[config.mk]
export PLATFORM = asap7
export DESIGN_NAME = freelist_reclaim_arb_flat
export DESIGN_NICKNAME = d
export VERILOG_FILES = /design/src/rtl/freelist_reclaim_arb_if.sv /design/src/rtl/freelist_reclaim_arb.sv /design/src/flat_wrapper.sv
export SDC_FILE = /design/constraint.sdc
export NUM_CORES = 1
export LEC_CHECK = 0
export BUFFER_PORTS_ARGS = -buffer_cell BUFx4_ASAP7_75t_R
export CAP_MARGIN = 20
export CORE_MARGIN = 2.5
export CORE_UTILIZATION = 55
export CORNER = WC
export DETAILED_ROUTE_END_ITERATION = 10
export PLACE_DENSITY = 0.86
export SLEW_MARGIN = 40
export SYNTH_ARGS = -nofsm -noshare
export SYNTH_HDL_FRONTEND = slang
export SYNTH_SLANG_ARGS = --single-unit
[constraint.sdc]
# times in ps, capacitances in fF
create_clock -name CLK -period 519 [get_ports CLK]
set_clock_uncertainty 10 [all_clocks]
set_input_delay 51.9 -clock CLK [delete_from_list [all_inputs] [get_ports CLK]]
set_output_delay 51.9 -clock CLK [all_outputs]
set_load 5 [all_outputs]
[src/rtl/freelist_reclaim_arb_if.sv]
// -----------------------------------------------------------------------------
// freelist_reclaim_arb_if
// Bundles the reclaim-source offers, the free-list push port and the rename
// status outputs of freelist_reclaim_arb.
//
// Signals:
//   fROB_commitReq_IN / fROB_commitPreg_IN   commit-path offer and register
//   tROB_commitStall_OUT                     commit FIFO full
//   fSQ_walkStart_IN / fSQ_walkDone_IN       recovery walk start/end pulses
//   fSQ_walkReq_IN / fSQ_walkPreg_IN         squash-walk offer and register
//   tSQ_walkStall_OUT                        squash FIFO full
//   fFreeL_full_IN                           free list cannot accept a push
//   tFreeL_pushReq_OUT / tFreeL_pushData_OUT registered push to the free list
//   tREN_recovering_OUT                      rename must hold
//   tReclaimCount_OUT                        total pushes issued (wraps)
//
// Modports:
//   slave  - the arbiter itself
//   master - the environment driving offers and consuming pushes
// -----------------------------------------------------------------------------
interface freelist_reclaim_arb_if #(
   parameter int PREG_W = 6
);
   logic              fROB_commitReq_IN;
   logic [PREG_W-1:0] fROB_commitPreg_IN;
   logic              tROB_commitStall_OUT;
   logic              fSQ_walkStart_IN;
   logic              fSQ_walkReq_IN;
   logic [PREG_W-1:0] fSQ_walkPreg_IN;
   logic              fSQ_walkDone_IN;
   logic              tSQ_walkStall_OUT;
   logic              fFreeL_full_IN;
   logic              tFreeL_pushReq_OUT;
   logic [PREG_W-1:0] tFreeL_pushData_OUT;
   logic              tREN_recovering_OUT;
   logic [15:0]       tReclaimCount_OUT;

   modport slave (
      input  fROB_commitReq_IN, fROB_commitPreg_IN,
      input  fSQ_walkStart_IN, fSQ_walkReq_IN, fSQ_walkPreg_IN, fSQ_walkDone_IN,
      input  fFreeL_full_IN,
      output tROB_commitStall_OUT, tSQ_walkStall_OUT,
      output tFreeL_pushReq_OUT, tFreeL_pushData_OUT,
      output tREN_recovering_OUT, tReclaimCount_OUT
   );

   modport master (
      output fROB_commitReq_IN, fROB_commitPreg_IN,
      output fSQ_walkStart_IN, fSQ_walkReq_IN, fSQ_walkPreg_IN, fSQ_walkDone_IN,
      output fFreeL_full_IN,
      input  tROB_commitStall_OUT, tSQ_walkStall_OUT,
      input  tFreeL_pushReq_OUT, tFreeL_pushData_OUT,
      input  tREN_recovering_OUT, tReclaimCount_OUT
   );
endinterface

[src/rtl/freelist_reclaim_arb.sv]
// -----------------------------------------------------------------------------
// freelist_reclaim_arb
// Shares the rename free list's single push port between the ROB commit
// reclaim path and the squash-walk reclaim path. Each source feeds a small
// FIFO; one head per cycle is popped into a registered push. During a
// mispredict recovery (RECOVER/DRAIN) the squash FIFO has strict priority and
// rename is held until every squashed register has been pushed.
//
// Ports:
//   CLK    clock, rising edge
//   RESET  asynchronous active-high reset; discards all buffered registers
//   bus    freelist_reclaim_arb_if.slave (offers, free-list push, status)
// -----------------------------------------------------------------------------
module freelist_reclaim_arb #(
   parameter int PREG_W    = 6,
   parameter int BUF_DEPTH = 4,
   parameter int BUF_AW    = 2
) (
   input  logic                         CLK,
   input  logic                         RESET,
   freelist_reclaim_arb_if.slave        bus
);

   // Source index: bit 0 = commit, bit 1 = squash.
   localparam logic SRC_COMMIT = 1'b0;
   localparam logic SRC_SQUASH = 1'b1;

   localparam logic [BUF_AW:0] DEPTH_C = (BUF_AW+1)'(BUF_DEPTH);

   typedef enum logic [1:0] {
      ST_NORMAL  = 2'd0,
      ST_RECOVER = 2'd1,
      ST_DRAIN   = 2'd2
   } state_t;

   state_t state_q, state_d;

   logic [1:0]              req_w;
   logic [1:0]              stall_w;
   logic [1:0]              wr_en_w;
   logic [1:0]              rd_en_w;
   logic [1:0]              nonempty_w;
   logic [1:0][PREG_W-1:0]  wdata_w;
   logic [1:0][PREG_W-1:0]  head_w;

   logic                    sel_vld;
   logic                    sel_src;

   logic                    rr_q;
   logic                    push_req_q;
   logic [PREG_W-1:0]       push_data_q;
   logic                    push_src_q;
   logic [15:0]             reclaim_cnt_q;
   logic                    recovering_q;

   assign req_w      = {bus.fSQ_walkReq_IN, bus.fROB_commitReq_IN};
   assign wdata_w[0] = bus.fROB_commitPreg_IN;
   assign wdata_w[1] = bus.fSQ_walkPreg_IN;

   // Per-source FIFO.
   genvar gi;
   generate
      for (gi = 0; gi < 2; gi++) begin : g_fifo
         logic [PREG_W-1:0] mem_q [BUF_DEPTH];
         logic [BUF_AW-1:0] wr_ptr_q;
         logic [BUF_AW-1:0] rd_ptr_q;
         logic [BUF_AW:0]   cnt_q;
         logic [BUF_AW:0]   cnt_d;

         // Stall looks only at the registered count, so a same-cycle pop
         // never opens a slot for the offer.
         assign stall_w[gi]    = (cnt_q == DEPTH_C);
         // Register 0 is consumed on acceptance but never buffered.
         assign wr_en_w[gi]    = req_w[gi] & ~stall_w[gi] & (wdata_w[gi] != '0);
         assign nonempty_w[gi] = (cnt_q != '0);
         assign head_w[gi]     = mem_q[rd_ptr_q];

         always_comb begin
            cnt_d = cnt_q;
            case ({wr_en_w[gi], rd_en_w[gi]})
               2'b10:   cnt_d = cnt_q + 1'b1;
               2'b01:   cnt_d = cnt_q - 1'b1;
               default: cnt_d = cnt_q;
            endcase
         end

         // Pointers wrap naturally because the depth is a power of two.
         always_ff @(posedge CLK or posedge RESET) begin
            if (RESET) begin
               wr_ptr_q <= '0;
               rd_ptr_q <= '0;
               cnt_q    <= '0;
            end else begin
               if (wr_en_w[gi]) wr_ptr_q <= wr_ptr_q + 1'b1;
               if (rd_en_w[gi]) rd_ptr_q <= rd_ptr_q + 1'b1;
               cnt_q <= cnt_d;
            end
         end

         // Storage carries no reset; validity is tracked by the count.
         always_ff @(posedge CLK) begin
            if (wr_en_w[gi]) mem_q[wr_ptr_q] <= wdata_w[gi];
         end
      end
   endgenerate

   // Head selection: squash-first while recovering, round-robin otherwise.
   always_comb begin
      sel_vld = 1'b0;
      sel_src = SRC_COMMIT;
      if (!bus.fFreeL_full_IN && (|nonempty_w)) begin
         sel_vld = 1'b1;
         if (state_q != ST_NORMAL) begin
            sel_src = nonempty_w[SRC_SQUASH] ? SRC_SQUASH : SRC_COMMIT;
         end else if (&nonempty_w) begin
            sel_src = rr_q;
         end else begin
            sel_src = nonempty_w[SRC_SQUASH] ? SRC_SQUASH : SRC_COMMIT;
         end
      end
      rd_en_w = {sel_vld & sel_src, sel_vld & ~sel_src};
   end

   // Output register doubles as the registered RAM read.
   always_ff @(posedge CLK or posedge RESET) begin
      if (RESET) begin
         push_req_q    <= 1'b0;
         push_data_q   <= '0;
         push_src_q    <= SRC_COMMIT;
         rr_q          <= SRC_COMMIT;
         reclaim_cnt_q <= '0;
      end else begin
         push_req_q <= sel_vld;
         if (sel_vld) begin
            push_data_q   <= head_w[sel_src];
            push_src_q    <= sel_src;
            reclaim_cnt_q <= reclaim_cnt_q + 16'd1;
            if (state_q == ST_NORMAL) rr_q <= ~sel_src;
         end
      end
   end

   // Recovery FSM: state register.
   always_ff @(posedge CLK or posedge RESET) begin
      if (RESET) begin
         state_q      <= ST_NORMAL;
         recovering_q <= 1'b0;
      end else begin
         state_q      <= state_d;
         recovering_q <= (state_d != ST_NORMAL);
      end
   end

   // Recovery FSM: next state. DRAIN holds until the last squash register has
   // left both the FIFO and the output register.
   always_comb begin
      state_d = state_q;
      case (state_q)
         ST_NORMAL: begin
            if (bus.fSQ_walkStart_IN)
               state_d = bus.fSQ_walkDone_IN ? ST_DRAIN : ST_RECOVER;
         end
         ST_RECOVER: begin
            if (bus.fSQ_walkDone_IN) state_d = ST_DRAIN;
         end
         ST_DRAIN: begin
            if (bus.fSQ_walkStart_IN)
               state_d = ST_RECOVER;
            else if (!nonempty_w[SRC_SQUASH] && !(push_req_q && (push_src_q == SRC_SQUASH)))
               state_d = ST_NORMAL;
         end
         default: state_d = ST_NORMAL;
      endcase
   end

   assign bus.tROB_commitStall_OUT = stall_w[SRC_COMMIT];
   assign bus.tSQ_walkStall_OUT    = stall_w[SRC_SQUASH];
   assign bus.tFreeL_pushReq_OUT   = push_req_q;
   assign bus.tFreeL_pushData_OUT  = push_data_q;
   assign bus.tREN_recovering_OUT  = recovering_q;
   assign bus.tReclaimCount_OUT    = reclaim_cnt_q;

endmodule

[src/flat_wrapper.sv]
// flat-port wrapper written by rule: the top's interface ports become plain ports
module freelist_reclaim_arb_flat 
#(
   parameter int PREG_W    = 6,
   parameter int BUF_DEPTH = 4,
   parameter int BUF_AW    = 2
)
  (CLK, RESET, bus_fROB_commitReq_IN, bus_fROB_commitPreg_IN, bus_fSQ_walkStart_IN, bus_fSQ_walkReq_IN, bus_fSQ_walkPreg_IN, bus_fSQ_walkDone_IN, bus_fFreeL_full_IN, bus_tROB_commitStall_OUT, bus_tSQ_walkStall_OUT, bus_tFreeL_pushReq_OUT, bus_tFreeL_pushData_OUT, bus_tREN_recovering_OUT, bus_tReclaimCount_OUT);
  freelist_reclaim_arb_if #(.PREG_W(PREG_W)) bus_i ();
  input  logic CLK;
  input  logic RESET;
  input wire logic [$bits(bus_i.fROB_commitReq_IN)-1:0] bus_fROB_commitReq_IN;
  input wire logic [$bits(bus_i.fROB_commitPreg_IN)-1:0] bus_fROB_commitPreg_IN;
  input wire logic [$bits(bus_i.fSQ_walkStart_IN)-1:0] bus_fSQ_walkStart_IN;
  input wire logic [$bits(bus_i.fSQ_walkReq_IN)-1:0] bus_fSQ_walkReq_IN;
  input wire logic [$bits(bus_i.fSQ_walkPreg_IN)-1:0] bus_fSQ_walkPreg_IN;
  input wire logic [$bits(bus_i.fSQ_walkDone_IN)-1:0] bus_fSQ_walkDone_IN;
  input wire logic [$bits(bus_i.fFreeL_full_IN)-1:0] bus_fFreeL_full_IN;
  output wire logic [$bits(bus_i.tROB_commitStall_OUT)-1:0] bus_tROB_commitStall_OUT;
  output wire logic [$bits(bus_i.tSQ_walkStall_OUT)-1:0] bus_tSQ_walkStall_OUT;
  output wire logic [$bits(bus_i.tFreeL_pushReq_OUT)-1:0] bus_tFreeL_pushReq_OUT;
  output wire logic [$bits(bus_i.tFreeL_pushData_OUT)-1:0] bus_tFreeL_pushData_OUT;
  output wire logic [$bits(bus_i.tREN_recovering_OUT)-1:0] bus_tREN_recovering_OUT;
  output wire logic [$bits(bus_i.tReclaimCount_OUT)-1:0] bus_tReclaimCount_OUT;
  assign bus_i.fROB_commitReq_IN = bus_fROB_commitReq_IN;
  assign bus_i.fROB_commitPreg_IN = bus_fROB_commitPreg_IN;
  assign bus_i.fSQ_walkStart_IN = bus_fSQ_walkStart_IN;
  assign bus_i.fSQ_walkReq_IN = bus_fSQ_walkReq_IN;
  assign bus_i.fSQ_walkPreg_IN = bus_fSQ_walkPreg_IN;
  assign bus_i.fSQ_walkDone_IN = bus_fSQ_walkDone_IN;
  assign bus_i.fFreeL_full_IN = bus_fFreeL_full_IN;
  assign bus_tROB_commitStall_OUT = bus_i.tROB_commitStall_OUT;
  assign bus_tSQ_walkStall_OUT = bus_i.tSQ_walkStall_OUT;
  assign bus_tFreeL_pushReq_OUT = bus_i.tFreeL_pushReq_OUT;
  assign bus_tFreeL_pushData_OUT = bus_i.tFreeL_pushData_OUT;
  assign bus_tREN_recovering_OUT = bus_i.tREN_recovering_OUT;
  assign bus_tReclaimCount_OUT = bus_i.tReclaimCount_OUT;
  freelist_reclaim_arb #(.PREG_W(PREG_W), .BUF_DEPTH(BUF_DEPTH), .BUF_AW(BUF_AW)) u_core (.CLK(CLK), .RESET(RESET), .bus(bus_i));
endmodule
; ---- After elaboration in Yosys (flattened, before gate mapping)
; Memories as Yosys holds them, arrays and structs flattened.
; Cells that the tools add are included.
[word_totals]
regBits = 42
memories = 2
ramBits = 48
[op_classes]
n_eq_ne = 8
muxes = 19
bitwise_logic = 9
n_reduce_logical = 18
n_lt_le_gt_ge = 1
addsub = 9
[mem_list]
columns = memory, depth, width, read_ports, rd_clocked_by_memory_dff, wr, line_no
row1 = u_core.g_fifo[0].mem_q, 4, 6, 1, 0, 1, freelist_reclaim_arb.sv:64  ; logic [PREG_W-1:0] mem_q [BUF_DEPTH];
row2 = u_core.g_fifo[1].mem_q, 4, 6, 1, 0, 1, freelist_reclaim_arb.sv:64
[op_table]
columns = cell, n
row1 = $add A16 B1 Y16 const B, 1
row2 = $mux W6, 2
row3 = $pmux W3 S2, 2
row4 = $reduce_bool A6 Y1, 2
row5 = $mux W2, 5
row6 = $mux W1, 9
row7 = $add A2 B1 Y2 const B, 4
row8 = $reduce_bool A2 Y1, 4
row9 = $add A3 B1 Y3 const B, 2
row10 = $and A1 B1 Y1, 6
row11 = $eq A2 B1 Y1 const B, 3
row12 = $eq A2 B2 Y1 const B, 3
row13 = $eq A3 B3 Y1 const B, 2
row14 = $pmux W2 S3, 1
row15 = $reduce_bool A3 Y1, 2
row16 = $sub A3 B1 Y3 const B, 2
row17 = $reduce_and A2 Y1, 2
row18 = $logic_and A1 B1 Y1, 3
row19 = $logic_not A1 Y1, 3
row20 = $not A1 Y1, 3
row21 = $logic_not A2 Y1, 1
row22 = $lt A1 B2 Y1 const B, 1
row23 = $reduce_or A2 Y1, 1

; ---- Depth between registers and ports, before layout
; Gate-level depths: netlist of the first run.
[depth]
depth_word = 9
ltp_mapped = 7
ltp_nobuf = 5

; ---- Worst setup path after synthesis of the first run
; No wires, ideal clock.
[synth_timing]
path_type = register -> register
start = register u_core.g_fifo[1].cnt_q[1]
end = register u_core.reclaim_cnt_q[15] (netlist: u_core.bus.tReclaimCount_OUT[15])
n_path_buf = 0
arrival_ps = 382.4
path_slack_ps = 86.8
stages_incl_launch_ff = 6
path_cell_list = DFFASRHQNx1 > AND3x1 > AO211x2 > OR4x1 > OR4x1 > XNOR2x1
[synth_via]
elab_chain_cells = 4
[synth_lines]
columns = item, line_no
row1 = from (decl), freelist_reclaim_arb.sv:67  ; logic [BUF_AW:0] cnt_q;
row2 = from (signal assigned), freelist_reclaim_arb.sv:96  ; cnt_q <= cnt_d;
row3 = $reduce_bool A3 Y1, freelist_reclaim_arb.sv:75  ; assign nonempty_w[gi] = (cnt_q != '0);
row4 = $reduce_or A2 Y1, freelist_reclaim_arb.sv:111  ; if (!bus.fFreeL_full_IN && (|nonempty_w)) begin
row5 = $logic_and A1 B1 Y1, freelist_reclaim_arb.sv:111
row6 = $mux W1, freelist_reclaim_arb.sv:111
row7 = to (signal assigned), freelist_reclaim_arb.sv:137  ; reclaim_cnt_q <= reclaim_cnt_q + 16'd1;
row8 = to (decl), freelist_reclaim_arb.sv:53  ; logic [15:0] reclaim_cnt_q;
; No other way between the ends.
; A chain may end at the register's enable or synchronous reset.

; ---- Worst setup path after layout of the first run
[layout_timing]
start = register u_core.g_fifo[0].cnt_q[2]
end = register u_core.g_fifo[1].cnt_q[1]
[layout_via]
elab_chain_cells = 8
word_cells_on_any_way = 13
classes_between = eq/ne (2) / mux (5) / bitwise (1) / reduce/logical (5)
[layout_lines]
columns = item, line_no
row1 = from (decl), freelist_reclaim_arb.sv:67
row2 = from (signal assigned), freelist_reclaim_arb.sv:96
row3 = $reduce_bool A3 Y1 *, freelist_reclaim_arb.sv:75
row4 = $reduce_and A2 Y1, freelist_reclaim_arb.sv:115  ; end else if (&nonempty_w) begin
row5 = $mux W1, freelist_reclaim_arb.sv:115
row6 = $mux W1, freelist_reclaim_arb.sv:113  ; if (state_q != ST_NORMAL) begin
row7 = $mux W1, freelist_reclaim_arb.sv:111
row8 = $and A1 B1 Y1 *, freelist_reclaim_arb.sv:121  ; rd_en_w = {sel_vld & sel_src, sel_vld & ~sel_src};
row9 = $eq A2 B1 Y1 / $eq A2 B2 Y1 (equally long branches), freelist_reclaim_arb.sv:80  ; case ({wr_en_w[gi], rd_en_w[gi]})
row10 = $pmux W3 S2 / $reduce_bool A2 Y1 (equally long branches), n/a
; Every way passes the cells marked *; elsewhere a longest branch is shown, timed or not.

==> results of run 1 <==
[cell usage after synthesis (3+ instances only)]
master	number	area [um2]
OR4x1	5	0.510
NAND2x1	27	2.36
AND2x2	6	0.525
NOR2x1	59	5.16
BUFx3	12	1.05
DFFHQNx1	48	14.0
OAI21x1	7	0.816
BUFx2	6	0.437
AND4x1	3	0.306
OR3x1	17	1.49
AND3x1	19	1.66
XNOR2x1	3	0.525
AO21x1	59	5.16
OA211x2	25	2.92
OR2x2	3	0.262
DFFASRHQNx1	42	15.9
XNOR2x2	20	3.21
INVx1	64	2.80
OA21x2	4	0.408
[how the worst min path moves through the flow]
stage               slack (ps)  depth (start not counted)                             end                 startpoint
floorplan                   52                          2               u_core.state_q[1]        bus_fSQ_walkDone_IN
global placement            73                          1               u_core.push_src_q          u_core.push_src_q
detailed placement          75                          1               u_core.push_src_q          u_core.push_src_q
CTS                          1                          3    u_core.g_fifo[0].mem_q[0][4]  bus_fROB_commitPreg_IN[4]
global route                14                          5  u_core.bus.tREN_recovering_OUT       bus_fSQ_walkStart_IN
finish                      18                          5  u_core.bus.tREN_recovering_OUT       bus_fSQ_walkStart_IN
[flip-flops by register name, summed over array words and instances, names as in the netlist]
signal	count
u_core.bus.tFreeL_pushData_OUT	6
u_core.g_fifo.cnt_q	6
u_core.bus.tREN_recovering_OUT	1
u_core.g_fifo.rd_ptr_q	4
u_core.g_fifo.wr_ptr_q	4
u_core.bus.tReclaimCount_OUT	16
u_core.rr_q	1
u_core.bus.tFreeL_pushReq_OUT	1
u_core.state_q	2
u_core.g_fifo.mem_q	48
u_core.push_src_q	1
[timing repair]
item / 4_1_cts / 5_1_grt
endpoints found under the setup margin: 0 / 0
hold endpoints to repair: 86 / 44
hold buffers: 15 / 13
[cells by family (layout without fill, tap and decap cells)]
logic type      after synthesis  in the layout  synth area share [%]
other cells                   1             42                0.0706
flops                        90             90                  48.3
xor+xnor                     25             25                  6.54
compound gates              105            105                  17.7
simple gates                142            142                  20.5
buf+inv                      82            158                  6.92
[placed cells by master (no fill, tap or decap)]
| master | n |
|---|---|
| NOR2x1 | 59 |
| BUFx10 | 1 |
| OR5x1 | 1 |
| DFFHQNx1 | 48 |
| XOR2x2 | 2 |
| BUFx2 | 46 |
| AOI21x1 | 2 |
| OAI21x1 | 7 |
| AND3x1 | 19 |
| OA211x2 | 25 |
| BUFx24 | 1 |
| XNOR2x2 | 20 |
| AO21x2 | 1 |
| OA21x2 | 4 |
| TIEHIx1 | 42 |
| INVx3 | 2 |
| DFFASRHQNx1 | 42 |
| AND2x2 | 6 |
| AO211x2 | 1 |
| AO21x1 | 59 |
| AOI211x1 | 1 |
| AO33x2 | 1 |
| AND4x1 | 3 |
| OR2x2 | 3 |
| BUFx4 | 44 |
| NAND3x1 | 2 |
| XNOR2x1 | 3 |
| OA221x2 | 2 |
| INVx1 | 64 |
| OR4x1 | 5 |
| NAND2x1 | 27 |
| AO221x1 | 2 |
| OR3x1 | 17 |
[area by class of cell]
type	instances	area, um2	area share [%]
clock buffers	14	1.52	2.07
clock inverters	2	0.117	0.160
inverters	64	2.83	3.87
multi-input cells	272	27.7	37.9
flip-flops and latches	90	29.9	40.9
well taps	76	2.22	3.03
tie cells	42	1.84	2.51
repair buffers	78	6.97	9.53
[power groups by stage]
stage / Combinational, mW / Clock (mW) / Sequential, mW
2_1_floorplan: 0.340 / 0 / 0.358
3_3_place_gp: 0.392 / 0 / 0.365
3_5_place_dp: 0.397 / 0 / 0.367
4_1_cts: 0.401 / 0.0915 / 0.360
5_1_grt: 0.421 / 0.0966 / 0.366
6_report: 0.399 / 0.0908 / 0.360
[critical path, stage by stage (launching register included)]
cell and delay (ps):
DFFASRHQNx1 136, NAND3x1 52, AO221x1 107, NOR2x1 51, AO21x1 43, XNOR2x2 44
[layer usage]
layer	vias up	GRT usage (%)	share of wire, %
M7	-	0	0
M6	0	0	0
M5	0	1.66	2.9
M4	29	1.60	9.2
M3	209	10.1	48
M2	2197	12.4	40
M1	1635	-	-
[stage by stage]
step                worst slack [ps]  total power [mW]  instances  instance area, um2  utilization [%]
floorplan                       86.8             0.698        486                63.8                -
global placement                72.8             0.757        594                69.4             64.3
detailed placement              64.0             0.764        594                69.4             64.3
CTS                             51.6             0.853        625                72.2             66.8
global route                    32.0             0.884        638                73.1             67.7
finish                          48.5             0.850        638                73.1             67.7
==> metrics.txt, run 1 <==
Reg2Reg Depth=5; Fill cells=530; ys flop type=DFFHQNx1; Post-route DRC=0; Setup CP Type=flop to flop; Mean Syn Cell Area=0.139 um2; Final #Nets=576; Via Count=4070; worst-case clock buffer depth=2; clock power share=10.7%; Synth Cell Area=62.0 um2; Cells after Synth=445; Pwr Density=11600 mW/mm2; Die X-Extent=15.6 um; GRT overflow=0; port bufs=44; Max Slew Vio Count=0; Worst Max-Slew Pin Slew=181 ps; peak supply drop=6120 uV; Final Hold Fails=0; M4 WL=99 um; HP Class=input pin to flop; Seq/Total Area, Yosys=48.3%; largest net degree at the start of global routing=38; Yosys warnings=1; Area Overhead vs Synth=18.0%; fraction of layout cells with a size suffix above 1=28.3%; dpl hpwl=809 um; fraction of registers with async set/reset=46.7%; Finish-stage setup viols=0; worst reg2reg endpoint=u_core.g_fifo[1].cnt_q[1]; Initial Util=57.4%; latest clock arrival within the worst-skew pair=102 ps; Distinct cells, synth=30; ant diodes=0; Crit Path Max Fanout=11; startpoint types=flop; Wirelength per Cell=1.68 um; die area=244 um2; DR WL M3=510 um; I/O Pins=45; CTS tree=done; synthesis-stage register bit count=90; Die Height=15.6 um; # resized after CTS=0; Initial DRT Pass Iterations=3; Post-CTS Setup Inserts=0; Pint=546 uW; Max-Cap Viols=0; Inserted Clock Buffers=9; run status=completed; Placeable Area=108 um2; Switch Pwr=304 uW; number of global-route vias before repair=3709; RSZ-0062 raised after global routing=false; Slew HR=43.6%; clock slew at reported path FFs=64 ps; final WL=1070 um; root buffer selected by CTS=BUFx2; gr usage total=5.26%; 1st-iter DRT viols=130; routed length on M2=431 um; Detail Route Antenna Nets=0; Vias per Instance=6.38; row cnt=38; clk sinks=90; R2R Path Start=u_core.g_fifo[0].cnt_q[2]; reg2reg setup slack=49 ps; FMAX=2.13 GHz; Leak=689 nW; GPL Wtd Cong=0.556; Crit. End Element=flop; CTS HTree Levels=3; switch share=35.7%; Worst EP required=583 ps; CP startpoint=u_core.g_fifo[0].cnt_q[2]; register share of total power=42.4%; fin crit period=470 ps; Comb power frac=46.9%; Critical Path End=u_core.g_fifo[1].cnt_q[1]; Setup TNS Final=0 ps; first-pass GRT wire length=1730 um; minimum hold slack=18.3 ps; Arr. time, crit path=534 ps; Final period util=90.7%
No activity file was read; power rests on OpenSTA's default activity.
==> inputs of run 2 (changes only) <==
REMOVE_ABC_BUFFERS = 1   (was default)
==> metrics.txt, run 2 (synthesis gave the netlist of run 1 again) <==
largest net degree at the start of global routing=40 (+5.3%); first-pass GRT wire length=1850 um (+7.1%); final WL=1140 um (+6.0%); latest clock arrival within the worst-skew pair=102 ps (about the same); fraction of layout cells with a size suffix above 1=29.2% (+0.93 points); Crit path largest cell delay=133 ps (-4 ps); startpoint types=flop; Finish-stage setup viols=0 (unchanged); Placeable Area=108 um2 (unchanged); clock slew at reported path FFs=66 ps (+2 ps); Placed Area=69.3 um2 (-0.19%); GRT overflow=0 (unchanged); I/O Pins=45 (unchanged); gr usage total=5.64% (+0.37 points); clk sinks=90 (unchanged); Final #Nets=582 (+1.0%); CTS HTree Levels=3 (unchanged); FMAX=2.12 GHz (-0.19%); Reg2Reg Depth=5 (unchanged); DR WL M3=537 um (+5.3%); Pwr Density=11900 mW/mm2 (+2.5%); Via Count=4213 (+3.5%); Die Height=15.6 um (unchanged); M4 WL=113 um (+14%); reg2reg setup slack=48 ps (about the same); minimum hold slack=9.00 ps (-9.35 ps); Initial Util=57.4% (unchanged); port bufs=44 (unchanged); fin crit period=471 ps (+0.901 ps); Max Slew Vio Count=0 (unchanged); Biggest register=u_core.g_fifo.mem_q; peak supply drop=5340 uV (-13%); GPL Wtd Cong=0.570 (+2.5%); routed length on M2=444 um (+3.0%); ant diodes=0 (unchanged); row cnt=38 (unchanged); worst-case clock buffer depth=2 (unchanged); Leak=714 nW (+3.6%); Die X-Extent=15.6 um (unchanged); Crit Path Max Fanout=11 (unchanged); Crit. End Element=flop; Critical Path, Cell by Cell=NAND3x1 -> AO221x1 -> NOR2x1 -> AO21x1 -> XNOR2x2; Wirelength per Cell=1.77 um (+5.0%); CP max-delay cell=DFFASRHQNx1; Initial DRT Pass Iterations=4 (+1); Detail Route Antenna Nets=0 (unchanged); die area=244 um2 (unchanged); HP Class=input pin to async pin; Vias per Instance=6.54 (+2.5%); RSZ-0062 raised after global routing=false; dpl hpwl=839 um (+3.6%); Finished Cell Area=74.3 um2 (+1.7%); R2R Path Start=u_core.g_fifo[0].cnt_q[1]; worst reg2reg endpoint=u_core.g_fifo[1].cnt_q[1]; Arr. time, crit path=537 ps (+2 ps); max reg flops=48 (unchanged); Post-route DRC=0 (unchanged); Max-Cap Viols=0 (unchanged); run status=completed; Slew HR=43.6% (about the same); Inserted Clock Buffers=9 (unchanged); commonest cells after routing, fill and taps aside=INVx1 (63), AO21x1 (59), NOR2x1 (59); Final period util=90.8% (+0.17 points); 1st-iter DRT viols=81 (-38%); Setup TNS Final=0 ps (unchanged); Worst Max-Slew Pin Slew=181 ps (-0.0198 ps); CTS tree=done; Area Overhead vs Synth=20.0%; Worst EP required=584 ps (about the same); most common library cell in the layout ignoring fill and taps=INVx1; Final Hold Fails=0 (unchanged); root buffer selected by CTS=BUFx2; Setup CP Type=flop to flop; number of global-route vias before repair=3923 (+5.8%)
-- run 2: changes by cell type in the layout (fill, tap and decap cells not counted) --
cell    previous run  this run
BUFx24             1         3
BUFx10             1         0
INVx1             64        63
BUFx3              0         2
BUFx4f             0         3
INVx3              2         1
BUFx2             46        48
-- run 2: worst max path at each step --
stage / cells past startpoint / slack [ps] / to / startpoint
after global routing: 5 / 34 / u_core.g_fifo[1].cnt_q[1] / u_core.g_fifo[0].cnt_q[1]
after CTS: 5 / 52 / u_core.g_fifo[1].cnt_q[1] / u_core.g_fifo[0].cnt_q[1]
final: 5 / 48 / u_core.g_fifo[1].cnt_q[1] / u_core.g_fifo[0].cnt_q[1]
after global placement: 5 / 71 / u_core.bus.tFreeL_pushData_OUT[5] / u_core.g_fifo[1].cnt_q[2]
after detailed placement: 5 / 64 / u_core.g_fifo[1].cnt_q[1] / u_core.g_fifo[0].cnt_q[1]
after floorplan: 5 / 87 / u_core.bus.tReclaimCount_OUT[15] / u_core.g_fifo[1].cnt_q[1]
-- run 2: metrics by stage --
stage | power [mW] | cells | util (%) | setup slack [ps]
after floorplan | 0.688 | 468 | - | 86.8
after global placement | 0.757 | 592 | 64.1 | 71.0
after detailed placement | 0.765 | 592 | 64.2 | 63.9
after CTS | 0.886 | 638 | 68.4 | 52.0
after global routing | 0.918 | 644 | 68.8 | 33.6
final | 0.886 | 644 | 68.8 | 47.6
-- run 2: layout make-up --
type	instances	area, um2
Inverter	64	2.83
Tie cell	42	1.84
Sequential cell	90	29.9
Timing Repair Buffer	84	7.44
Fill cell	542	33.7
Clock buffer	16	2.39
Multi-Input combinational cell	272	27.7
Tap cell	76	2.22
-- run 2: layer usage --
layer	share of wire (%)	global-route usage, %	vias up
M7	0	0	-
M6	0	0	0
M5	3.6	2.02	0
M4	9.9	1.77	38
M3	47	10.8	250
M2	39	13.0	2281
M1	-	-	1644
-- run 2: critical path: cells and delay by family, from the launching register on --
family / cells / cell delay, ps
XOR/XNOR: 1 / 44
AO/OA/AOI/OAI: 2 / 149
flip-flops: 1 / 133
AND/OR/NAND/NOR: 2 / 109
-- run 2: repair_timing --
| item | 4_1_cts | 5_1_grt |
|---|---|---|
| setup buffers | 0 | 0 |
| gates resized for setup | 0 | 0 |
| hold endpoints to repair | 88 | 13 |
| hold buffers | 30 | 4 |
-- run 2: report_power, final --
part / total, mW / internal, mW / switching, mW / leakage [nW]
Sequential: 0.361 / 0.293 / 0.0671 / 251
Combinational: 0.404 / 0.213 / 0.191 / 418
Clock: 0.121 / 0.0685 / 0.0525 / 44.8
